==> src/rtl/biquad_cascade_scheduler.sv <==
// Purpose : sequences one shared biquad MAC engine across NUM_BANDS cascaded EQ bands once per I2S frame.
// Latency : sample_valid follows frame_start by 1 + sum(band: 2 + engine latency, or 2 if bypassed) + 1 clk.
// Backpres: waits on eng_done per band; a frame edge arriving while busy is dropped and sets sticky overrun.
//
// Ports: clk/reset (sync, active-high); l_r_clk frame clock (async); sample_in, bypass in;
//        cfg_we/cfg_band/cfg_sel/cfg_data write the shadow coefficient bank, cfg_commit
//        requests a shadow->active copy at the next frame start; eng_* is the start/done
//        handshake plus operands to the MAC engine; sample_out/sample_valid/overrun out.
module biquad_cascade_scheduler #(
    parameter  int NUM_BANDS = 3,
    parameter  int W         = 16,
    localparam int BW        = (NUM_BANDS > 1) ? $clog2(NUM_BANDS) : 1
) (
    input  logic                 clk,
    input  logic                 reset,
    input  logic                 l_r_clk,
    input  logic [W-1:0]         sample_in,
    input  logic [NUM_BANDS-1:0] bypass,
    input  logic                 cfg_we,
    input  logic [BW-1:0]        cfg_band,
    input  logic [2:0]           cfg_sel,
    input  logic [W-1:0]         cfg_data,
    input  logic                 cfg_commit,
    output logic                 eng_start,
    output logic [W-1:0]         eng_x0,
    output logic [W-1:0]         eng_x1,
    output logic [W-1:0]         eng_x2,
    output logic [W-1:0]         eng_y1,
    output logic [W-1:0]         eng_y2,
    output logic [W-1:0]         eng_b0,
    output logic [W-1:0]         eng_b1,
    output logic [W-1:0]         eng_b2,
    output logic [W-1:0]         eng_a1,
    output logic [W-1:0]         eng_a2,
    input  logic                 eng_done,
    input  logic [W-1:0]         eng_y,
    output logic [W-1:0]         sample_out,
    output logic                 sample_valid,
    output logic                 overrun
);

    typedef enum logic [2:0] {S_IDLE, S_LOAD, S_WAIT, S_STORE, S_OUT} state_t;

    // One band's coefficients; element index equals cfg_sel: 0=b0 1=b1 2=b2 3=a1 4=a2.
    typedef logic [4:0][W-1:0] coef_t;

    localparam logic [W-1:0] UNITY    = {2'b01, {(W-2){1'b0}}};
    localparam coef_t        PASSTHRU = {{(4*W){1'b0}}, UNITY};

    state_t               state_q, state_d;
    logic [2:0]           lr_sync;
    logic                 frame_start;
    logic [BW-1:0]        k_q;
    logic                 last_band;
    logic [NUM_BANDS-1:0] byp_q;
    logic [W-1:0]         cur_q;
    logic [W-1:0]         result_q;
    logic                 commit_pending;
    logic                 cfg_ok;

    coef_t                shadow [NUM_BANDS];
    coef_t                active [NUM_BANDS];
    logic [W-1:0]         x1_q   [NUM_BANDS];
    logic [W-1:0]         x2_q   [NUM_BANDS];
    logic [W-1:0]         y1_q   [NUM_BANDS];
    logic [W-1:0]         y2_q   [NUM_BANDS];

    // lr_sync[1:0] is the two-flop synchronizer; lr_sync[2] is the edge-detect history.
    assign frame_start = lr_sync[1] & ~lr_sync[2];
    assign last_band   = (int'(k_q) == NUM_BANDS - 1);
    assign cfg_ok      = cfg_we && (int'(cfg_band) < NUM_BANDS) && (cfg_sel < 3'd5);

    always_ff @(posedge clk) begin
        if (reset) begin
            state_q <= S_IDLE;
        end else begin
            state_q <= state_d;
        end
    end

    always_comb begin
        state_d   = state_q;
        eng_start = 1'b0;
        eng_x0    = '0;
        eng_x1    = '0;
        eng_x2    = '0;
        eng_y1    = '0;
        eng_y2    = '0;
        eng_b0    = '0;
        eng_b1    = '0;
        eng_b2    = '0;
        eng_a1    = '0;
        eng_a2    = '0;
        case (state_q)
            S_IDLE:  if (frame_start) state_d = S_LOAD;
            S_LOAD: begin
                if (byp_q[k_q]) begin
                    state_d = S_STORE;
                end else begin
                    state_d   = S_WAIT;
                    eng_start = 1'b1;
                end
            end
            S_WAIT:  if (eng_done) state_d = S_STORE;
            S_STORE: state_d = last_band ? S_OUT : S_LOAD;
            S_OUT:   state_d = S_IDLE;
            default: state_d = S_IDLE;
        endcase
        // Operands come straight from registers that do not move until STORE,
        // so they stay stable for the whole engine operation.
        if (eng_start || state_q == S_WAIT) begin
            eng_x0 = cur_q;
            eng_x1 = x1_q[k_q];
            eng_x2 = x2_q[k_q];
            eng_y1 = y1_q[k_q];
            eng_y2 = y2_q[k_q];
            eng_b0 = active[k_q][0];
            eng_b1 = active[k_q][1];
            eng_b2 = active[k_q][2];
            eng_a1 = active[k_q][3];
            eng_a2 = active[k_q][4];
        end
    end

    always_ff @(posedge clk) begin
        if (reset) begin
            lr_sync        <= '0;
            k_q            <= '0;
            byp_q          <= '0;
            cur_q          <= '0;
            result_q       <= '0;
            commit_pending <= 1'b0;
            overrun        <= 1'b0;
            sample_out     <= '0;
            sample_valid   <= 1'b0;
            for (int b = 0; b < NUM_BANDS; b++) begin
                shadow[b] <= PASSTHRU;
                active[b] <= PASSTHRU;
                x1_q[b]   <= '0;
                x2_q[b]   <= '0;
                y1_q[b]   <= '0;
                y2_q[b]   <= '0;
            end
        end else begin
            lr_sync      <= {lr_sync[1:0], l_r_clk};
            sample_valid <= (state_q == S_OUT);

            if (cfg_commit) commit_pending <= 1'b1;
            if (cfg_ok) shadow[cfg_band][cfg_sel] <= cfg_data;
            if (frame_start && state_q != S_IDLE) overrun <= 1'b1;

            case (state_q)
                S_IDLE: begin
                    if (frame_start) begin
                        cur_q <= sample_in;
                        byp_q <= bypass;
                        k_q   <= '0;
                        // A commit in this same cycle still applies to this frame;
                        // the copy reads shadow before any same-cycle cfg write lands.
                        if (commit_pending || cfg_commit) begin
                            for (int b = 0; b < NUM_BANDS; b++) active[b] <= shadow[b];
                            commit_pending <= 1'b0;
                        end
                    end
                end
                S_LOAD: begin
                    if (byp_q[k_q]) result_q <= cur_q;
                end
                S_WAIT: begin
                    if (eng_done) result_q <= eng_y;
                end
                S_STORE: begin
                    if (!byp_q[k_q]) begin
                        x2_q[k_q] <= x1_q[k_q];
                        x1_q[k_q] <= cur_q;
                        y2_q[k_q] <= y1_q[k_q];
                        y1_q[k_q] <= result_q;
                    end
                    cur_q <= result_q;
                    if (!last_band) k_q <= k_q + BW'(1);
                end
                S_OUT: begin
                    sample_out <= cur_q;
                end
                default: ;
            endcase
        end
    end

endmodule

==> config.mk <==
export PLATFORM = ihp-sg13g2
export DESIGN_NAME = biquad_cascade_scheduler
export DESIGN_NICKNAME = d
export VERILOG_FILES = /design/src/rtl/biquad_cascade_scheduler.sv
export SDC_FILE = /design/constraint.sdc
export NUM_CORES = 1
export LEC_CHECK = 0
export ABC_AREA = 1
export BUFFER_PORTS_ARGS = -buffer_cell sg13g2_buf_2
export CORE_MARGIN = 22
export CORE_UTILIZATION = 61
export DETAILED_ROUTE_END_ITERATION = 8
export PLACE_DENSITY = 0.79
export SETUP_SLACK_MARGIN = 0.15
export SKIP_CTS_REPAIR_TIMING = 1
export SLEW_MARGIN = 20
export SYNTH_ARGS = -nofsm -noshare
export SYNTH_HDL_FRONTEND = slang
export SYNTH_SLANG_ARGS = --single-unit
==> constraint.sdc <==
create_clock -name clk -period 1.35 [get_ports clk]
set_input_delay 0.0675 -clock clk [delete_from_list [all_inputs] [get_ports clk]]
set_output_delay 0.0675 -clock clk [all_outputs]
set_load 0.02 [all_outputs]
==> results of run 1 <==
## final timing paths
check             depth (start not counted)       endpoint  slack, ns        from
hold / removal                            5  shadow[1][65]       0.06  cfg_sel[1]
setup reg to reg                         17     y2_q[0][5]      -0.37      k_q[0]
setup / recovery                         17     y2_q[0][5]      -0.37      k_q[0]
hold reg to reg                           1     lr_sync[1]       0.26  lr_sync[0]
## cell type report
class	instances	area share (%)
Clock buffer	129	6.28
Inverter	346	2.10
Multi-Input combinational cell	2915	27.7
Sequential cell	800	42.1
Tie cell	800	6.23
Timing Repair Buffer	1030	15.6
## Yosys cell counts, types with 33 or more instances
library cell  instances  area (um^2)
and2_1               35          318
o21ai_1             418         3790
nor2_2               58          631
nand3_1             642         5820
a21oi_2              80         1160
inv_1               334         1820
buf_1               125          907
buf_4                69         1000
buf_16               56         2540
buf_2                80          726
buf_8                91         2150
nor3_1               33          299
dfrbpq_1            800        39200
nand2_2              79          860
nand2_1            1090         7910
a21oi_1             318         2880
nor2_1               43          312
a21o_1               64          813
## sequential cells by signal (all words and copies together) (netlist names), named ones only
name            cells
x2_q               64
byp_q               3
result_q           16
active            240
x1_q               64
y1_q               64
cur_q              16
commit_pending      1
k_q                 2
lr_sync             3
state_q             3
sample_valid        1
shadow            240
sample_out         16
overrun             1
y2_q               64
## power by group through the flow
stage               combinational (uW)  sequential, uW  clock [uW]
CTS                               3100           32600       21000
finish                            4120           32600       21000
floorplan                         2560           32700           0
global placement                  3030           32800           0
global route                      4380           32600       21800
detailed placement                3080           32800           0
## cells by family (layout without fill, tap and decap cells)
group                  Yosys count  count (layout)  synth area share [%]
buffers and inverters          767            1505                  12.5
DFF                            800             800                  53.1
other                            1             800               0.00982
AOI/OAI and AO/OA              881             881                  11.7
and+or+nand+nor               2034            2034                  22.7
## critical path, stage by stage, from the launching register on
cell      delay (ns)
dfrbpq_2        0.23
buf_1           0.09
buf_1           0.06
buf_1           0.06
buf_1           0.06
buf_1           0.06
buf_1           0.06
buf_1           0.06
buf_1           0.07
buf_2           0.08
nor3_2          0.13
buf_1           0.11
a21oi_2         0.08
buf_8           0.11
buf_16          0.09
buf_1           0.10
nand2_1         0.07
nand2_1         0.08
## routing by layer
metal / wire, um / GRT usage [%] / share of wire, % / vias to the layer above
Metal1: - / - / - / 17529
Metal2: 92600 / 34.7 / 54 / 16479
Metal3: 66600 / 19.2 / 39 / 1549
Metal4: 11200 / 0.342 / 6.5 / 17
Metal5: 131 / 0 / 0.077 / -
## metrics by stage
stage	utilization (%)	setup WS, ns	hold WS, ns
4_1_cts	73.5	-0.539	-0.181
3_3_place_gp	68.6	-0.0264	0.228
3_5_place_dp	68.6	-0.143	0.236
2_1_floorplan	-	0.181	0.158
6_report	77.9	-0.368	0.0561
5_1_grt	77.9	-0.554	0.00384
==> summary.md, run 1 <==
| Metric | Value |
|---|---|
| Outcome | `finished, violations left` |
| Violated checks | `fanout limit, setup timing` |
| Most frequent cells in the layout | `1,037 x nand2_1, 800 x tiehi, 795 x dfrbpq_1, 642 x nand3_1, 418 x o21ai_1` |
| Worst Hold Class | `input port to flop` |
| Initial antenna violation count | `0` |
| Final Non-Filler Cells | `6,020` |
| Die H | `392 um` |
| CP max FO | `8` |
| Max Transition Viols Final | `0` |
| Final hold vios | `0` |
| Worst-path clk slew | `0.03 ns` |
| Final setup vio count | `331` |
| Clk pwr share | `36.4%` |
| Diodes inserted | `0` |
| Syn. warnings | `2` |
| Clock buffer depth | `3` |
| Finished layout cell area | `93,200 um^2` |
| Crit path arrival time | `1.96 ns` |
| Initial Util | `61.8%` |
| Mean Syn Cell Area | `16.5 um^2` |
| Vias in the first global route | `33,319` |
| First drt pass iteration count | `5` |
| Top_reg_cell synth | `dfrbpq_1` |
| CTS tree | `done` |
| Placed inst area | `82,000 um^2` |
| Min Clock Period, post-route | `1.72 ns` |
| Top Ports | `241` |
| Routed vias | `35,574` |
| Worst slew pin tran | `0.365 ns` |
| # nets final | `6,072` |
| # H-tree levels | `4` |
| Fillers | `4,538` |
| Fin worst setup slack | `-0.368 ns` |
| N_taps | `0` |
| Number of vias per cell | `5.91` |
| Cells after DPL | `5,792` |
| Rows | `91` |
| Die Area | `154,000 um^2` |
| Crit share post-route | `127%` |
| Critical Path RT | `1.59 ns` |
| PD cells | `619 nW/um^2` |
| Die Wd | `392 um` |
| WL/cell | `28.3 um` |
| DRT antenna net count | `0` |
| Share of cells above drive strength 1 | `18.0%` |
| Design Power | `57,700 uW` |
| Gr usage total | `13.2%` |
| Reg area | `39,200 um^2` |
| Max-fanout violation count | `1` |
| Starting DRT DRC Count | `2,647` |
| Seq pwr share | `56.5%` |
| Total Neg Setup Slack | `-71.48 ns` |
| VDD IR-drop max | `27.5 mV` |
| First-pass GRT wire length | `239 mm` |
| Logic gate share of total power | `7.1%` |
| CTS sink cnt | `800` |
| Multi-input logic area | `25,900 um^2` |
| CP Capture Type | `flop` |
| Number of synthesized register bits | `800` |
| Synthesized cell area | `73,900 um^2` |
| Crit path kind | `flop to flop` |
| Clk root buf | `buf_16` |
| Most common cell after layout, fill and taps aside | `nand2_1` |
| Core footprint | `120,000 um^2` |
| Residual DRC | `0` |
| Static leakage | `2.45 uW` |
| RSZ-0062 raised after global routing | `yes` |
| Area growth syn-to-layout | `26.1%` |
| Number of port buffers | `240` |
| CTS buffer count | `117` |
| GPL Wtd Cong | `0.543` |
| Detailed-placement wirelength estimate | `123 mm` |
| Startpoint types | `flop` |
| Int Pwr | `48,100 uW` |
| Max Cap Violations | `0` |
| Remaining global-route overflow | `0` |
| Final WL | `170 mm` |
| Clock latency on the worst-skew pair | `0.36 ns` |
| Sequential area share after synthesis | `53.1%` |
| Slew margin rel. | `85.5%` |
| Clock Skews | `0.0133 ns` |
| Largest net degree at the start of global routing | `17` |
| Sw Ratio | `16.7%` |
| Distinct cells, synth | `29` |
| Net Switching | `9620 uW` |
| Max Clk Rate | `0.582 GHz` |
| Gate Count Post-Synth | `4,483` |
Note: power is estimated with default switching activity, not from simulation.
==> run 2, diff against run 1 <==
--- a/config.mk
+++ b/config.mk
@@ -11,4 +11,5 @@
 export CORE_UTILIZATION = 61
 export DETAILED_ROUTE_END_ITERATION = 8
+export GPL_TIMING_DRIVEN = 0
 export PLACE_DENSITY = 0.79
 export SETUP_SLACK_MARGIN = 0.15
==> constraint.sdc (replaced) <==
create_clock -name clk -period 1.35 [get_ports clk]
set_input_delay 0.0675 -clock clk [delete_from_list [all_inputs] [get_ports clk]]
set_output_delay 0.0675 -clock clk [all_outputs]
set_load 0.01 [all_outputs]
==> summary.md, run 2 (synthesis gave the netlist of run 1 again) <==
| Metric | Value |
|---|---|
| Outcome | `finished, violations left` |
| Violated checks | `fanout limit, setup timing` |
| CP max FO | `8 (unchanged)` |
| Routed vias | `37,882 (+6.5%)` |
| Worst slew pin tran | `0.499 ns (+0.134 ns)` |
| Min Clock Period, post-route | `1.95 ns (+0.232 ns)` |
| Remaining global-route overflow | `0 (unchanged)` |
| CTS buffer count | `117 (unchanged)` |
| Diodes inserted | `0 (unchanged)` |
| First-pass GRT wire length | `279 mm (+17%)` |
| Logic gate share of total power | `9.5% (+2.4 points)` |
| Max Cap Violations | `0 (unchanged)` |
| Max-fanout violation count | `1 (unchanged)` |
| WL/cell | `33.6 um (+19%)` |
| Most common cell after layout, fill and taps aside | `nand2_1` |
| Top Registers | `active x240, shadow x240` |
| First drt pass iteration count | `5 (unchanged)` |
| Initial Util | `61.8% (unchanged)` |
| Clk pwr share | `35.6% (-0.8 points)` |
| CP Capture Type | `primary output` |
| Clock buffer depth | `3 (unchanged)` |
| CTS tree | `done` |
| Final setup vio count | `758 (+130%)` |
| Core Util, Final | `79.9% (+1.9 points)` |
| Residual DRC | `0 (unchanged)` |
| Final WL | `205 mm (+20%)` |
| Share of cells above drive strength 1 | `19.1% (+1.1 points)` |
| Crit path arrival time | `1.88 ns (-0.08 ns)` |
| Critical Path RT | `1.28 ns (-0.31 ns)` |
| Net Switching | `10,300 uW (+7.1%)` |
| DP Worst Slack | `-1.57 ns (-1.42 ns)` |
| PD cells | `620 nW/um^2 (+0.14%)` |
| Die Wd | `392 um (unchanged)` |
| # nets final | `6,151 (+1.3%)` |
| Worst-path clk slew | `0.03 ns (about the same)` |
| Die H | `392 um (unchanged)` |
| Worst Hold Class | `input port to flop` |
| Max Transition Viols Final | `0 (unchanged)` |
| N_taps | `0 (unchanged)` |
| Static leakage | `2.32 uW (-5.2%)` |
| Fillers | `4,531 (-0.15%)` |
| Detailed-placement wirelength estimate | `156 mm (+27%)` |
| Number of vias per cell | `6.21 (+5.1%)` |
| Placed inst area | `84,200 um^2 (+2.7%)` |
| Int Pwr | `48,900 uW (+1.7%)` |
| Clock latency on the worst-skew pair | `0.36 ns (about the same)` |
| Die Area | `154,000 um^2 (unchanged)` |
| Starting DRT DRC Count | `3,296 (+25%)` |
| Fin worst setup slack | `-0.600 ns (-0.232 ns)` |
| Sw Ratio | `17.4% (+0.73 points)` |
| Largest net degree at the start of global routing | `17 (unchanged)` |
| Final hold vios | `0 (unchanged)` |
| Seq pwr share | `54.9% (-1.6 points)` |
| Area growth syn-to-layout | `29.3%` |
| Clk root buf | `buf_16` |
| GPL Wtd Cong | `0.548 (+0.90%)` |
| Gr usage total | `16.2% (+3.0 points)` |
| Most frequent cells in the layout | `1,084 x nand2_1, 800 x tiehi, 794 x dfrbpq_1, 642 x nand3_1, 418 x o21ai_1` |
| Crit path kind | `flop to primary output` |
| RSZ-0062 raised after global routing | `yes` |
| Core footprint | `120,000 um^2 (unchanged)` |
| DRT antenna net count | `0 (unchanged)` |
| Max Clk Rate | `0.513 GHz (-12%)` |
| Rows | `91 (unchanged)` |
| VDD IR-drop max | `24.5 mV (-11%)` |
| Number of port buffers | `222 (-7.5%)` |
| Crit share post-route | `144% (+17 points)` |
| Finished layout cell area | `95,500 um^2 (+2.5%)` |
| CTS sink cnt | `800 (unchanged)` |
| Initial antenna violation count | `1 (+1)` |
| Design Power | `59,200 uW (+2.6%)` |
| Startpoint types | `flop` |
| Vias in the first global route | `34,706 (+4.2%)` |
| Tightest hold margin | `0.0371 ns (-0.0190 ns)` |
| Slew margin rel. | `80.1% (-5.4 points)` |
| Top Ports | `241 (unchanged)` |
| # H-tree levels | `4 (unchanged)` |
| Clock Skews | `0.0105 ns (-0.00281 ns)` |
run 2: per-layer routing:
layer	vias to the layer above	global-route usage [%]	wire (um)
Metal5	-	0.0177	283
Metal4	35	2.82	24800
Metal3	2379	23.2	80300
Metal2	17754	40.9	99600
Metal1	17714	-	-
run 2: worst max-delay path, stage by stage (launching register included):
cell and delay, ns:
dfrbpq_2 0.20, buf_16 0.08, inv_8 0.02, nand2_2 0.03, nor2b_1 0.03, nor2_1 0.06
nand3_1 0.13, buf_8 0.12, buf_16 0.07, inv_8 0.02, nor2_2 0.03, buf_8 0.10
buf_8 0.09, buf_8 0.07, buf_8 0.07, buf_16 0.07, buf_16 0.07, buf_16 0.08
a21oi_2 0.07, buf_2 0.10
run 2: power by group through the flow:
stage / sequential, uW / combinational, uW / clock, uW
2_1_floorplan: 32700 / 2540 / 0
3_3_place_gp: 32700 / 3530 / 0
3_5_place_dp: 32700 / 4000 / 0
4_1_cts: 32500 / 4020 / 21000
5_1_grt: 32500 / 5890 / 21800
6_report: 32500 / 5640 / 21100
run 2: path summary, 6_finish.rpt:
| check | start | to | slack (ns) | cells after the start |
|---|---|---|---|---|
| setup / recovery | k_q[1] | eng_a2[4] | -0.60 | 19 |
| hold / removal | cfg_data[14] | shadow[0][78] | 0.04 | 3 |
| setup reg to reg | k_q[1] | x2_q[2][14] | -0.55 | 13 |
| hold reg to reg | lr_sync[0] | lr_sync[1] | 0.27 | 1 |
run 2: through the flow:
| step | std cells | setup TNS, ns |
|---|---|---|
| CTS | 5980 | -525.00 |
| finish | 6099 | -199.93 |
| global route | 6099 | -271.85 |
| detailed placement | 5851 | -500.21 |
| floorplan | 5282 | 0 |
| global placement | 5504 | -15.37 |
run 2: layout make-up:
cell class              instances  area (um^2)  area share, %
repair buffers                688         8940           9.37
inverters                     346         1950           2.05
flip-flops and latches        800        39200           41.1
plain buffers                 421         7880           8.25
tie cells                     800         5810           6.08
multi-input cells            2915        25900           27.1
clock buffers                 129         5850           6.13
==> run 3, diff against run 2 <==
- CORE_UTILIZATION: 61 -> 46
- PLACE_DENSITY: 0.79 -> 0.61
==> summary.md, run 3 (synthesis gave the netlist of run 1 again) <==
| Metric | Value |
|---|---|
| Clock Skews | `0.0108 ns (+0.000329 ns)` |
| Max Cap Violations | `0 (unchanged)` |
| N_taps | `0 (unchanged)` |
| Number of port buffers | `222 (unchanged)` |
| Crit share post-route | `151% (+6.9 points)` |
| Rows | `105 (+15%)` |
| First drt pass iteration count | `5 (unchanged)` |
| Hold depth | `3 (unchanged)` |
| PD cells | `629 nW/um^2 (+1.4%)` |
| Core footprint | `159,000 um^2 (+33%)` |
| Top Ports | `241 (unchanged)` |
| Crit path arrival time | `1.98 ns (+0.10 ns)` |
| Vias in the first global route | `34,586 (-0.35%)` |
| Outcome | `finished, violations left` |
| Fillers | `8,456 (+87%)` |
| Worst-path clk slew | `0.03 ns (about the same)` |
| Diodes inserted | `0 (unchanged)` |
| CTS sink cnt | `800 (unchanged)` |
| Reg2Reg Depth | `11 (-2)` |
| Most frequent cells in the layout | `1,089 x nand2_1, 800 x tiehi, 797 x dfrbpq_1, 642 x nand3_1, 418 x o21ai_1` |
| Top Registers | `active x240, shadow x240` |
| Initial Util | `46.5% (-15 points)` |
| Clock latency on the worst-skew pair | `0.36 ns (about the same)` |
| Area growth syn-to-layout | `27.2%` |
| Crit path kind | `flop to primary output` |
| Fin worst setup slack | `-0.694 ns (-0.0937 ns)` |
| Max Transition Viols Final | `0 (unchanged)` |
| Clock buffer depth | `3 (unchanged)` |
| Die Area | `198,000 um^2 (+29%)` |
| R2R Path Start | `k_q[0]` |
| Final WL | `207 mm (+1.1%)` |
| Slew margin rel. | `77.6% (-2.5 points)` |
| Final setup vio count | `721 (-4.9%)` |
| Number of vias per cell | `5.85 (-5.9%)` |
| Die H | `445 um (+13%)` |
| Die Wd | `445 um (+13%)` |
| Register-to-register setup slack | `-0.58 ns (-0.03 ns)` |
| # nets final | `6,127 (-0.39%)` |
| Final hold vios | `0 (unchanged)` |
| Initial antenna violation count | `1 (unchanged)` |
| Remaining global-route overflow | `0 (unchanged)` |
| First-pass GRT wire length | `290 mm (+3.8%)` |
| Clk root buf | `buf_16` |
| Design Power | `59,100 uW (-0.26%)` |
| CTS buffer count | `117 (unchanged)` |
| Worst Hold Class | `input port to flop` |
| Detailed-placement wirelength estimate | `164 mm (+5.1%)` |
| Tightest hold margin | `0.0554 ns (+0.0183 ns)` |
| Total Neg Setup Slack | `-203.02 ns (-3.09 ns)` |
| Max Clk Rate | `0.489 GHz (-4.6%)` |
| CTS tree | `done` |
| Routed Metal2 length | `110 mm (+11%)` |
| Crit Reg-Reg Endpoint | `x2_q[0][13]` |
| Crit path to | `eng_x0[7]` |
| Largest net degree at the start of global routing | `17 (unchanged)` |
| Gr usage total | `13.3% (-2.9 points)` |
| Routed vias | `35,509 (-6.3%)` |
| WL Metal3 | `83.8 mm (+4.3%)` |
| GPL Wtd Cong | `0.501 (-8.6%)` |
| RSZ-0062 raised after global routing | `yes` |
| Static leakage | `4.70 uW (+100%)` |
| WL/cell | `34.1 um (+1.5%)` |
| DRT antenna net count | `0 (unchanged)` |
| Most common cell after layout, fill and taps aside | `nand2_1` |
| Min Clock Period, post-route | `2.04 ns (+0.0937 ns)` |
| CP Capture Type | `primary output` |
| Startpoint types | `flop` |
| Share of cells above drive strength 1 | `18.1% (-1.0 points)` |
| CP max FO | `8 (unchanged)` |
| Violated checks | `fanout limit, setup timing` |
| Critical Path RT | `1.28 ns (about the same)` |
| Max-fanout violation count | `1 (unchanged)` |
| Crit path from | `state_q[0]` |
| Starting DRT DRC Count | `2,261 (-31%)` |
| Min-delay src | `cfg_data[14]` |
| Worst slew pin tran | `0.562 ns (+0.0626 ns)` |
| VDD IR-drop max | `23.4 mV (-4.4%)` |
| # H-tree levels | `4 (unchanged)` |
| Residual DRC | `0 (unchanged)` |
| Highest routed layer | `Metal5` |
| Routed wl Metal4 | `13.1 mm (-47%)` |
## run 3: cell count changes in the layout (fill, tap and decap cells not counted), moves of 4 or more
| cell | change |
|---|---|
| nor3_2 | -4 |
| nor3_1 | +4 |
| buf_1 | +23 |
| buf_16 | -28 |
| nand2_2 | -5 |
| buf_8 | -8 |
| a21oi_2 | -4 |
| nor2_1 | +7 |
| nand2_1 | +5 |
| nor2_2 | -7 |
| buf_4 | -7 |
| a21oi_1 | +4 |
## run 3: where the power goes
part,switching (uW),internal (uW)
Sequential,125,32400
Clock,7390,13900
Combinational,2840,2500
## run 3: through the flow
stage | util, % | setup WS, ns | instance area [um^2] | cells
finish | 59.1 | -0.694 | 94000 | 6075
global route | 59.1 | -0.883 | 94000 | 6075
CTS | 56.7 | -1.74 | 90100 | 5981
detailed placement | 53.0 | -1.26 | 84200 | 5852
global placement | 51.4 | -0.416 | 81700 | 5504
floorplan | - | 0.238 | 79700 | 5282
## run 3: area by class of cell
cell class              count  area, um^2  area share [%]
flip-flops and latches    800       39200            41.7
multi-input cells        2915       25800            27.4
repair buffers            664        7520            8.00
clock buffers             129        5850            6.23
plain buffers             421        7870            8.38
inverters                 346        1950            2.07
tie cells                 800        5810            6.18
## run 3: layer usage
metal,global-route usage [%],vias to the layer above
Metal1,-,17650
Metal5,0.0154,-
Metal3,19.4,1250
Metal2,34.2,16593
Metal4,1.20,16
## run 3: worst min-delay path by stage
stage | end
after floorplan | lr_sync[0]
after global placement | lr_sync[0]
after detailed placement | lr_sync[0]
after CTS | lr_sync[0]
after global routing | shadow[0][50]
final | shadow[0][62]
## run 3: worst max-delay path, stage by stage, from the launching register on
cell      delay [ns]
dfrbpq_2        0.19
inv_4           0.03
nor2_2          0.08
nand2_2         0.10
inv_2           0.03
nand3_1         0.10
buf_8           0.11
buf_16          0.07
inv_8           0.02
nor2_2          0.03
buf_8           0.08
buf_16          0.08
buf_16          0.07
buf_16          0.08
buf_1           0.10
buf_16          0.09
buf_4           0.10
nor2_2          0.12
buf_2           0.12
